`src/rtl/miriscv_arb_pkg.sv`:
```
// Shared types and constants for the miriscv RAM arbiter.
package miriscv_arb_pkg;

    typedef enum logic [1:0] {ARB_IDLE, ARB_GRANT, ARB_RESP} arb_state_t;
    typedef enum logic {REQ_INSTR, REQ_DATA} arb_owner_t;

    localparam logic [3:0] ARB_BE_FULL = 4'b1111;

endpackage

```
`src/rtl/miriscv_arb_pick2.sv`:
```
// Two-way winner selection between fetch and LSU.
// MIRISCV_ARB_RR_EN defined: round-robin with a last-grant register.
// MIRISCV_ARB_RR_EN undefined: fixed priority, DATA beats INSTR.
module miriscv_arb_pick2
    import miriscv_arb_pkg::*;
(
    input  logic       clk_i,
    input  logic       rst_i,
    input  logic       instr_req_i,
    input  logic       data_req_i,
    input  logic       grant_i,
    output arb_owner_t winner_o
);

`ifdef MIRISCV_ARB_RR_EN
    arb_owner_t last_q;

    // On contention the requester not granted last wins.
    always_comb begin
        winner_o = REQ_INSTR;
        if (instr_req_i && data_req_i)
            winner_o = (last_q == REQ_INSTR) ? REQ_DATA : REQ_INSTR;
        else if (data_req_i)
            winner_o = REQ_DATA;
    end

    // Remember who won each grant; reset to INSTR so first contention goes to DATA.
    always_ff @(posedge clk_i or posedge rst_i) begin
        if (rst_i)
            last_q <= REQ_INSTR;
        else if (grant_i)
            last_q <= winner_o;
    end
`else
    // Fixed priority needs no history; clock, reset and grant are not consumed.
    logic unused_pick;
    assign unused_pick = clk_i ^ rst_i ^ grant_i ^ instr_req_i;

    // DATA always beats INSTR.
    always_comb begin
        winner_o = data_req_i ? REQ_DATA : REQ_INSTR;
    end
`endif

endmodule

```
`src/rtl/miriscv_mem_arbiter.sv`:
```
// Shares the single-port program/data RAM between fetch and LSU.
// Three-state access sequence IDLE -> GRANT -> RESP with registered mem_* outputs.
// Arbitration policy selected by MIRISCV_ARB_RR_EN (see miriscv_arb_pick2).
module miriscv_mem_arbiter
    import miriscv_arb_pkg::*;
#(
    parameter  int RAM_SIZE = 4096,
    localparam int AW       = $clog2(RAM_SIZE)
) (
    input  logic          clk_i,
    input  logic          rst_i,

    input  logic          instr_req_i,
    input  logic [31:0]   instr_addr_i,
    output logic          instr_ack_o,
    output logic [31:0]   instr_rdata_o,
    output logic          instr_err_o,

    input  logic          data_req_i,
    input  logic          data_we_i,
    input  logic [3:0]    data_be_i,
    input  logic [31:0]   data_addr_i,
    input  logic [31:0]   data_wdata_i,
    output logic          data_ack_o,
    output logic [31:0]   data_rdata_o,
    output logic          data_err_o,

    output logic          mem_req_o,
    output logic          mem_we_o,
    output logic [3:0]    mem_be_o,
    output logic [AW-1:0] mem_addr_o,
    output logic [31:0]   mem_wdata_o,
    input  logic [31:0]   mem_rdata_i
);

    arb_state_t  state_q;
    arb_owner_t  owner_q;
    logic        err_q;
    logic        mem_req_q;
    logic        mem_we_q;
    logic [3:0]  mem_be_q;
    logic [AW-1:0] mem_addr_q;
    logic [31:0] mem_wdata_q;

    arb_owner_t  winner;
    logic        any_req;
    logic        grant;
    logic        sel_data;
    logic [31:0] sel_addr;
    logic        sel_oor;
    logic        sel_we;
    logic [3:0]  sel_be;

    assign any_req = instr_req_i | data_req_i;
    assign grant   = (state_q == ARB_IDLE) && any_req;

    miriscv_arb_pick2 u_pick (
        .clk_i       (clk_i),
        .rst_i       (rst_i),
        .instr_req_i (instr_req_i),
        .data_req_i  (data_req_i),
        .grant_i     (grant),
        .winner_o    (winner)
    );

    // Winner's request fields and range check; fetch is always a full-word read.
    always_comb begin
        sel_data = (winner == REQ_DATA);
        sel_addr = sel_data ? data_addr_i : instr_addr_i;
        sel_oor  = (sel_addr >> (AW + 2)) != 32'd0;
        sel_we   = sel_data & data_we_i;
        sel_be   = sel_we ? data_be_i : ARB_BE_FULL;
    end

    // Byte offset bits never address the word-wide RAM.
    logic unused_addr;
    assign unused_addr = ^sel_addr[1:0];

    // Access sequencer: latch winner in IDLE, drive RAM for one cycle in GRANT, ack in RESP.
    always_ff @(posedge clk_i or posedge rst_i) begin
        if (rst_i) begin
            state_q     <= ARB_IDLE;
            owner_q     <= REQ_INSTR;
            err_q       <= 1'b0;
            mem_req_q   <= 1'b0;
            mem_we_q    <= 1'b0;
            mem_be_q    <= '0;
            mem_addr_q  <= '0;
            mem_wdata_q <= '0;
        end else begin
            case (state_q)
                ARB_IDLE: begin
                    if (any_req) begin
                        state_q     <= ARB_GRANT;
                        owner_q     <= winner;
                        err_q       <= sel_oor;
                        // Out-of-range accesses never touch the RAM.
                        mem_req_q   <= ~sel_oor;
                        mem_we_q    <= sel_we & ~sel_oor;
                        mem_be_q    <= sel_be;
                        mem_addr_q  <= sel_addr[AW+1:2];
                        mem_wdata_q <= sel_data ? data_wdata_i : 32'd0;
                    end
                end
                ARB_GRANT: begin
                    state_q   <= ARB_RESP;
                    mem_req_q <= 1'b0;
                    mem_we_q  <= 1'b0;
                end
                ARB_RESP: begin
                    state_q <= ARB_IDLE;
                end
                default: begin
                    state_q <= ARB_IDLE;
                end
            endcase
        end
    end

    assign mem_req_o   = mem_req_q;
    assign mem_we_o    = mem_we_q;
    assign mem_be_o    = mem_be_q;
    assign mem_addr_o  = mem_addr_q;
    assign mem_wdata_o = mem_wdata_q;

    // Responses decode from RESP and the owner; RAM data passes through unless errored.
    always_comb begin
        instr_ack_o   = (state_q == ARB_RESP) && (owner_q == REQ_INSTR);
        data_ack_o    = (state_q == ARB_RESP) && (owner_q == REQ_DATA);
        instr_err_o   = instr_ack_o & err_q;
        data_err_o    = data_ack_o & err_q;
        instr_rdata_o = (instr_ack_o && !err_q) ? mem_rdata_i : 32'd0;
        data_rdata_o  = (data_ack_o && !err_q) ? mem_rdata_i : 32'd0;
    end

endmodule

```
`config.mk`:
```
export PLATFORM = ihp-sg13g2
export DESIGN_NAME = miriscv_mem_arbiter
export DESIGN_NICKNAME = d
export VERILOG_FILES = /design/src/rtl/miriscv_arb_pkg.sv /design/src/rtl/miriscv_arb_pick2.sv /design/src/rtl/miriscv_mem_arbiter.sv
export SDC_FILE = /design/constraint.sdc
export NUM_CORES = 1
export LEC_CHECK = 0
export BUFFER_PORTS_ARGS = -buffer_cell sg13g2_buf_2
export CAP_MARGIN = 20
export CORE_MARGIN = 24
export CORE_UTILIZATION = 41
export DETAILED_ROUTE_END_ITERATION = 8
export PLACE_DENSITY = 0.82
export SYNTH_ARGS = -nofsm -noshare
export SYNTH_HDL_FRONTEND = slang
export SYNTH_SLANG_ARGS = --single-unit
```
`constraint.sdc`:
```
create_clock -name clk_i -period 1.4 [get_ports clk_i]
set_input_delay 0.07 -clock clk_i [delete_from_list [all_inputs] [get_ports clk_i]]
set_output_delay 0.07 -clock clk_i [all_outputs]
set_load 0.1 [all_outputs]
```
Word-level counts from Yosys, hierarchy flattened --
Index checks and enable logic that the tools add are counted. W data, S select, Z words.
Operators by class: equality and inequality tests 3, multiplexer cells 12, bitwise operators 7, reduce and logical (&&, ||, !) cells 10
Operator list (count):
- $mux W32 | 4
- $reduce_bool A32 Y1 | 1
- $and A1 B1 Y1 | 4
- $logic_and A1 B1 Y1 | 4
- $mux W4 | 1
- $pmux W1 S2 | 2
- $pmux W2 S2 | 1
- $reduce_and A2 Y1 | 2
- $mux W1 | 3
- $eq A2 B1 Y1 const B | 1
- $eq A2 B2 Y1 const B | 1
- $logic_not A2 Y1 | 1
- $mux W2 | 1
- $ne A2 B2 Y1 const B | 1
- $not A1 Y1 | 2
- $reduce_bool A2 Y1 | 1
- $logic_not A1 Y1 | 1
- $or A1 B1 Y1 | 1
Storage, ports and cells: register bits after elaboration 54, input bits 137, output and inout bits 118, word-level logic and storage cells 40

Longest topological paths before layout --
Gate-level depths: netlist of run 1.
depth in word-level cells 7, mapped depth 7, gate-level depth less buffers 5

Modules after synthesis --
From an unflattened synthesis of run 1, not the netlist that was laid out.
Unflattened totals: cell total of the unflattened synthesis 335, area total of the unflattened synthesis 5258.1 µm²
By module, submodules not included:
- miriscv_mem_arbiter | times used 1, cells an instance 334, area each 5250.8 µm², sequential area each 2645.4 µm²
- miriscv_arb_pick2 | times used 1, cells an instance 1, area each 7.3 µm², sequential area each 0.0 µm²

Least setup slack after synthesis of run 1 --
Ideal clock, no wire load.
path type reg2out, start register state_q[1], end output port instr_rdata_o[10], arrival time 1.472 ns, required time 1.330 ns, path slack -0.142 ns, stages on the path, launching flop included 6, path buffers 1, cell sequence dfrbpq_1 -> nor2b_2 -> nor2b_2 -> nor2b_2 -> buf_8 -> and2_1
Between the ends: cells in the longest elaborated chain, start to end 4
Ends and longest elaborated chain:
- start: declaration | line miriscv_mem_arbiter.sv:36 | arb_state_t state_q;
- start signal: assignment | line miriscv_mem_arbiter.sv:82 | state_q <= ARB_IDLE;
- start signal: assignment | line miriscv_mem_arbiter.sv:94 | state_q <= ARB_GRANT;
- start signal: assignment | line miriscv_mem_arbiter.sv:106 | state_q <= ARB_RESP;
- $eq A2 B2 Y1 | line miriscv_mem_arbiter.sv:128 | instr_ack_o = (state_q == ARB_RESP) && (owner_q == REQ_INSTR);
- $logic_and A1 B1 Y1 | line miriscv_mem_arbiter.sv:128
- via instr_ack_o | line miriscv_mem_arbiter.sv:15 | output logic instr_ack_o,
- $logic_and A1 B1 Y1 | line miriscv_mem_arbiter.sv:132 | instr_rdata_o = (instr_ack_o && !err_q) ? mem_rdata_i : 32'd0;
- $mux W32 | line miriscv_mem_arbiter.sv:132
- end: declaration | line miriscv_mem_arbiter.sv:16 | output logic [31:0] instr_rdata_o,
The timed path passes the listed nets, and every way through them passes these cells.

Worst setup path after layout of run 1 --
start register state_q[1], end output port instr_rdata_o[0]
Between the ends: cells in the longest elaborated chain, start to end 4
Ends and longest elaborated chain (line):
- $eq A2 B2 Y1 | miriscv_mem_arbiter.sv:128
- $logic_and A1 B1 Y1 | miriscv_mem_arbiter.sv:128
- $logic_and A1 B1 Y1 | miriscv_mem_arbiter.sv:132
- $mux W32 | miriscv_mem_arbiter.sv:132
Every way passes these cells.

==> results of run 1 <==
## sequential cells by signal, indices dropped and copies added (netlist names)
name / count
owner_q: 1
mem_wdata_o: 32
mem_be_o: 4
state_q: 2
err_q: 1
mem_we_o: 1
mem_addr_o: 12
mem_req_o: 1
## final cells by class
type                            count  area (um2)  area share (%)
Clock buffer                       14       166.9           1.947
Multi-Input combinational cell    187        1840           21.46
Inverter                           38       208.7           2.433
Clock inverter                      2       10.89          0.1270
Timing Repair Buffer              298        3701           43.17
Sequential cell                    54        2647           30.87
## cells in the final DEF, fill, tap and decap left out, drive strengths merged
cell	netlist	layout
a21o	1	1
a21oi	12	12
a22oi	33	33
and2	68	68
and3	1	1
and4	1	1
buf	20	310
dfrbpq	54	54
dlygate4sd3	0	2
inv	38	40
mux2	1	1
nand2	13	13
nand2b	2	2
nand3	1	1
nor2	2	2
nor2b	17	17
nor3	3	3
nor4	7	7
o21ai	24	24
or4	1	1
## cells by family after synthesis
kind of cell / count (synthesis)
mux: 1
flops: 54
compound gates: 70
simple gates: 116
buf+inv: 58
## synth_stat cells (4+ instances only)
library cell	count	area share, %
buf_1	6	0.89
buf_2	6	1.1
o21ai_1	24	4.4
dfrbpq_1	54	54
nand2_1	13	1.9
inv_1	37	4.1
and2_1	68	13
buf_8	6	2.9
a22oi_1	33	7.3
a21oi_1	12	2.2
nor2b_2	4	1.0
nor4_1	7	1.6
nor2b_1	13	2.4
## critical path, stage by stage (launching register included)
cell,delay [ns]
dfrbpq_2,0.20
nor2b_2,0.10
nor2b_2,0.12
nor2b_2,0.19
buf_4,0.16
and2_1,0.16
buf_16,0.12
## through the flow
step	setup WS [ns]	TNS (ns)	util, %	hold WS [ns]	total power [uW]
after floorplan	-0.04140	-0.1847	-	0.1808	6370
after global placement	0.1889	0	70.03	0.2470	7266
after detailed placement	0.1446	0	70.03	0.2510	7347
after CTS	-0.01726	-0.1059	72.34	0.007139	7931
after global routing	-0.04340	-0.5624	74.35	0.001910	8220
final	0.05503	0	74.35	0.01818	7894
## how the worst min path moves through the flow
stage / slack [ns] / end / start
after global placement: 0.25 / mem_wdata_o[13] / data_wdata_i[13]
after CTS: 0.007 / mem_wdata_o[23] / data_wdata_i[23]
after detailed placement: 0.25 / mem_wdata_o[26] / data_wdata_i[26]
after global routing: 0.002 / mem_wdata_o[1] / data_wdata_i[1]
after floorplan: 0.18 / mem_wdata_o[0] / data_wdata_i[0]
final: 0.02 / mem_wdata_o[23] / data_wdata_i[23]
## per-layer routing
metal / global-route usage, % / vias to the layer above
Metal5: 0 / -
Metal2: 21.35 / 1375
Metal3: 15.62 / 30
Metal4: 0 / 0
Metal1: - / 1611
## power by group through the flow
stage / clock network (uW) / logic (uW) / registers, uW
floorplan: 0 / 837 / 5530
global placement: 0 / 3930 / 3330
detailed placement: 0 / 4010 / 3340
CTS: 607 / 4000 / 3330
global route: 667 / 4180 / 3370
finish: 589 / 4000 / 3310
## repair_timing
item / in CTS / in global routing
pin swaps: 0 / 1
hold buffers: 0 / 2
resized for setup: 16 / 29
endpoints found under the setup margin: 37 / 50
endpoints found under the hold margin: 0 / 2
setup buffers: 1 / 3
gates cloned: 0 / 0
==> out/metrics.yaml, run 1 <==
status: "completed"
gp_congestion: 0.6229
grt_pass1_wl_mm: 24.11
rows: 28
synth_cell_type_count: 24
cts_buffers: 9
r2r.worst_path.cells: 7
grt_setup_unrepaired: "yes"
hold_violations: 0
final_cells: 593
antenna_left: 0
dp.cells: 571
syn_avg_cell_area_um2: 16.41
worstSetupEndpoint: "instr_rdata_o[0]"
yosysSeqAreaShare_pct: 53.93
post-route-min-period_ns: 1.345
combPwrFrac_pct: 50.6
core_region_area_um2: 11530
synthXorXnorAreaFrac_pct: 0
grt_antenna_before_repair: 0
stdcell_area_um2: 8575
wl_metal3_mm: 8.659
synth.area.mux_share_pct: 0.3699
powerDensity_nw_per_um2: 920.6
hp-class: "in2reg"
drt-initial-drc-count: 117
finalCritPeriodShare_pct: 96.07
cts_sinks: 54
dpl_cell_area_um2: 8076
synth_comb_area_leader: "simple AND/OR/NAND/NOR gates"
clock_skew_ns: 0.001992
setup_violations: 0
cts_tree: "done"
grt_usage_pct: 9.092
port_buffers: 250
leakage_uw: 0.2846
die_w_um: 157.4
clock.fmax_mhz: 743.5
p_sw_share_pct: 46.95
synth_ff_type: "dfrbpq_1"
io_pins: 255
r2r_start: "state_q[1]"
vias: 3016
tightest_slew_ns: 0.2304
cp-end-kind: "output port"
wire_per_inst_um: 30.35
hpwl_mm: 15.47
p_int_uw: 4188
htree_levels: 3
path_class: "reg2out"
metal2_length_mm: 9.250
ys_warn_count: 1
wl_mm: 18.00
synth-simple-area-share_pct: 21.75
pwr-share-clk_pct: 7.5
top_layer: "Metal4"
rr_endpoint: "mem_wdata_o[30]"
grt_pass1_vias: 3125
synth_cells: 299
arrival_ns: 1.27
die_h_um: 157.4
grt_max_degree: 9
cts.path.max_buffers: 2
whs_path_depth: 3
first_pass_iters: 4
viasPerCell: 5.086
num_tap_cells: 0
r2r_setup_slack_ns: 0.27
mappedNetlistArea_um2: 4906
maxSlewHeadroom_pct: 90.81
syn_to_final_growth_pct: 74.78
synth_compound_area_share_pct: 14.22
p_switching_uw: 3706
crit_fanout: 8
nets: 725
drv_fanout: 0
nFillCells: 498
syn_nets: 436
drive_above_1_share_pct: 51.26
route.metal4.wl_um: 84
antenna_cells: 0
grt.overflow.total: 0
clk_pin_slew_ns: 0.05
synth-seq-cells: 54
design.die.area_um2: 24770
clock-root-buffer: "buf_4"
ir_drop_v: 0.02349
start_kind: "register"
critical_path.startpoint: "state_q[1]"
initial_utilization_pct: 42.54
clk_latency_ns: 0.22
slew_violations: 0
drc_errors: 0
crit_required_ns: 1.33
seqPwrFrac_pct: 41.9
drv_cap: 0
(Power assumes the default switching activity.)
==> inputs of run 2 (changes only) <==
--- a/config.mk
+++ b/config.mk
@@ -8,9 +8,8 @@
 export BUFFER_PORTS_ARGS = -buffer_cell sg13g2_buf_2
 export CAP_MARGIN = 20
 export CORE_MARGIN = 24
-export CORE_UTILIZATION = 41
+export CORE_UTILIZATION = 25
 export DETAILED_ROUTE_END_ITERATION = 8
-export PLACE_DENSITY = 0.82
 export SYNTH_ARGS = -nofsm -noshare
 export SYNTH_HDL_FRONTEND = slang
 export SYNTH_SLANG_ARGS = --single-unit
==> out/metrics.yaml, run 2 (same netlist as run 1, synthesis figures left out) <==
design.die.area_um2: 35380  # was 24770 um2
crit_required_ns: 1.33  # about the same
cts_tree: "done"  # unchanged
antenna_left: 0  # unchanged
nFillCells: 1184  # was 498
cp_common_cell: "nor2b_2"  # unchanged
hold_violations: 0  # unchanged
grt_antenna_before_repair: 0  # unchanged
io_pins: 255  # unchanged
die_w_um: 188.1  # was 157.4 um
port_buffers: 250  # unchanged
grt_pass1_wl_mm: 25.49  # was 24.11 mm
num_tap_cells: 0  # unchanged
antenna_cells: 0  # unchanged
critPathTopFamily: "simple AND/OR/NAND/NOR gates"  # unchanged
cp-end-kind: "output port"  # unchanged
clock_skew_ns: 0.003529  # was 0.001992 ns
drv_fanout: 0  # unchanged
slew_violations: 0  # unchanged
cts.path.max_buffers: 2  # unchanged
rows: 36  # was 28
initial_utilization_pct: 25.81  # was 42.54%
hpwl_mm: 15.63  # was 15.47 mm
crit_slowest_cell: "buf_2"  # was dfrbpq_2
largest_reg_flops: 32  # unchanged
leakage_uw: 0.7600  # was 0.2846 uW
path_cells: "nor2b_2 -> and2_2 -> nor2b_2 -> buf_1 -> and2_1 -> buf_2"  # was nor2b_2 -> nor2b_2 -> nor2b_2 -> buf_4 -> and2_1 -> buf_16
nets: 719  # was 725
setup_violations: 0  # unchanged
die_h_um: 188.1  # was 157.4 um
vias: 2966  # was 3016
clk_pin_slew_ns: 0.03  # was 0.05 ns
viasPerCell: 5.096  # was 5.086
setup-tns-final_ns: 0  # unchanged
grt_usage_pct: 6.570  # was 9.092%
grt_pass1_vias: 3207  # was 3125
first_pass_iters: 4  # unchanged
multi_input_area_um2: 1840  # unchanged
hp-class: "in2reg"  # unchanged
status: "completed"  # unchanged
final-seq-area_um2: 2647  # unchanged
maxSlewHeadroom_pct: 90.45  # was 90.81%
crit_fanout: 8  # unchanged
start_kind: "register"  # unchanged
drt-initial-drc-count: 184  # was 117
path_buf_inv: 2  # unchanged
layout_common_cells: "buf_2 (208), dfrbpq_1 (53), buf_4 (47), inv_1 (39), and2_1 (37)"  # was buf_2 (191), dfrbpq_1 (53), buf_1 (43), buf_4 (41), inv_1 (39)
gp_congestion: 0.6738  # was 0.6229
core_region_area_um2: 19010  # was 11530 um2
htree_levels: 3  # unchanged
post-route-min-period_ns: 1.308  # was 1.345 ns
tightest_slew_ns: 0.2393  # was 0.2304 ns
grt.overflow.total: 0  # unchanged
wire_per_inst_um: 30.90  # was 30.35 um
drive_above_1_share_pct: 53.44  # was 51.26%
drv_cap: 0  # unchanged
whs_ns: 0.07375  # was 0.01818 ns
drc_errors: 0  # unchanged
ir_drop_v: 0.007909  # was 0.02349 V
finalCritPeriodShare_pct: 93.43  # was 96.07%
critPathMaxStageDelay_ns: 0.23  # was 0.20 ns
syn_to_final_growth_pct: 61.43  # was 74.78%
path_class: "reg2out"  # unchanged
clock-root-buffer: "buf_8"  # was buf_4
layout_commonest_cell: "buf_2"  # unchanged
grt_max_degree: 9  # unchanged
clock.fmax_mhz: 764.5  # was 743.5 MHz
wl_mm: 17.98  # was 18.00 mm
arrival_ns: 1.24  # was 1.27 ns
clk_latency_ns: 0.17  # was 0.22 ns
powerDensity_nw_per_um2: 1027  # was 920.6 nW/um2
cts_buffers: 9  # unchanged
cts_sinks: 54  # unchanged
-- run 2: changes by cell type in the layout (fill, tap and decap cells not counted) --
cell / delta
buf_1: -16
buf_4: +6
buf_2: +17
dlygate4sd3_1: -2
buf_16: -17
buf_8: +1
-- run 2: area by class of cell --
type	count	area share [%]
repair buffers	292	37.89
flip-flops and latches	54	33.42
multi-input cells	187	23.23
clock buffers	9	2.680
inverters	38	2.635
clock inverters	2	0.1375
-- run 2: path summary, 6_finish.rpt --
kind | cells past startpoint | start | end | slack [ns]
min in group asynchronous | 2 | rst_i | mem_wdata_o[0] | 0.28
max reg2reg | 6 | state_q[0] | mem_wdata_o[11] | 0.35
min | 3 | data_wdata_i[6] | mem_wdata_o[6] | 0.07
min reg2reg | 1 | state_q[1] | state_q[1] | 0.28
max in group asynchronous | 4 | rst_i | mem_be_o[2] | 0.77
max | 6 | state_q[1] | data_rdata_o[21] | 0.09
-- run 2: through the flow --
step	cells	setup WS, ns	util, %	total power (uW)	area (um2)
floorplan	299	-0.04140	-	6370	4964
global placement	568	0.1737	38.54	7330	7325
detailed placement	568	0.1249	38.54	7374	7325
CTS	579	0.0002615	40.33	8227	7666
global route	582	-0.004500	41.67	8507	7920
finish	582	0.09197	41.67	8130	7920
-- run 2: layer usage --
layer / track usage (%) / up-vias / wire [um]
Metal2: 14.55 / 1351 / 8806
Metal4: 0 / 0 / 79
Metal5: 0 / - / 0
Metal3: 11.95 / 22 / 9098
Metal1: - / 1593 / -
-- run 2: worst reg2reg max path, stage by stage, from the launching register on --
cell and delay [ns]:
dfrbpq_1 0.20, nor2_1 0.11, and2_1 0.24, buf_8 0.14, buf_2 0.12, a22oi_1 0.08, inv_1 0.04
-- run 2: report_power, final --
group / switching (uW) / internal [uW] / total, uW
Combinational: 3130 / 844 / 3980
Clock: 354 / 477 / 832
Sequential: 243 / 3080 / 3320
Total: 3730 / 4400 / 8130
-- run 2: what timing repair did --
action                     4_1_cts  5_1_grt
resized for setup               23       39
setup endpoints to repair       27       52
setup buffers                    0        3
hold buffers                     0        0
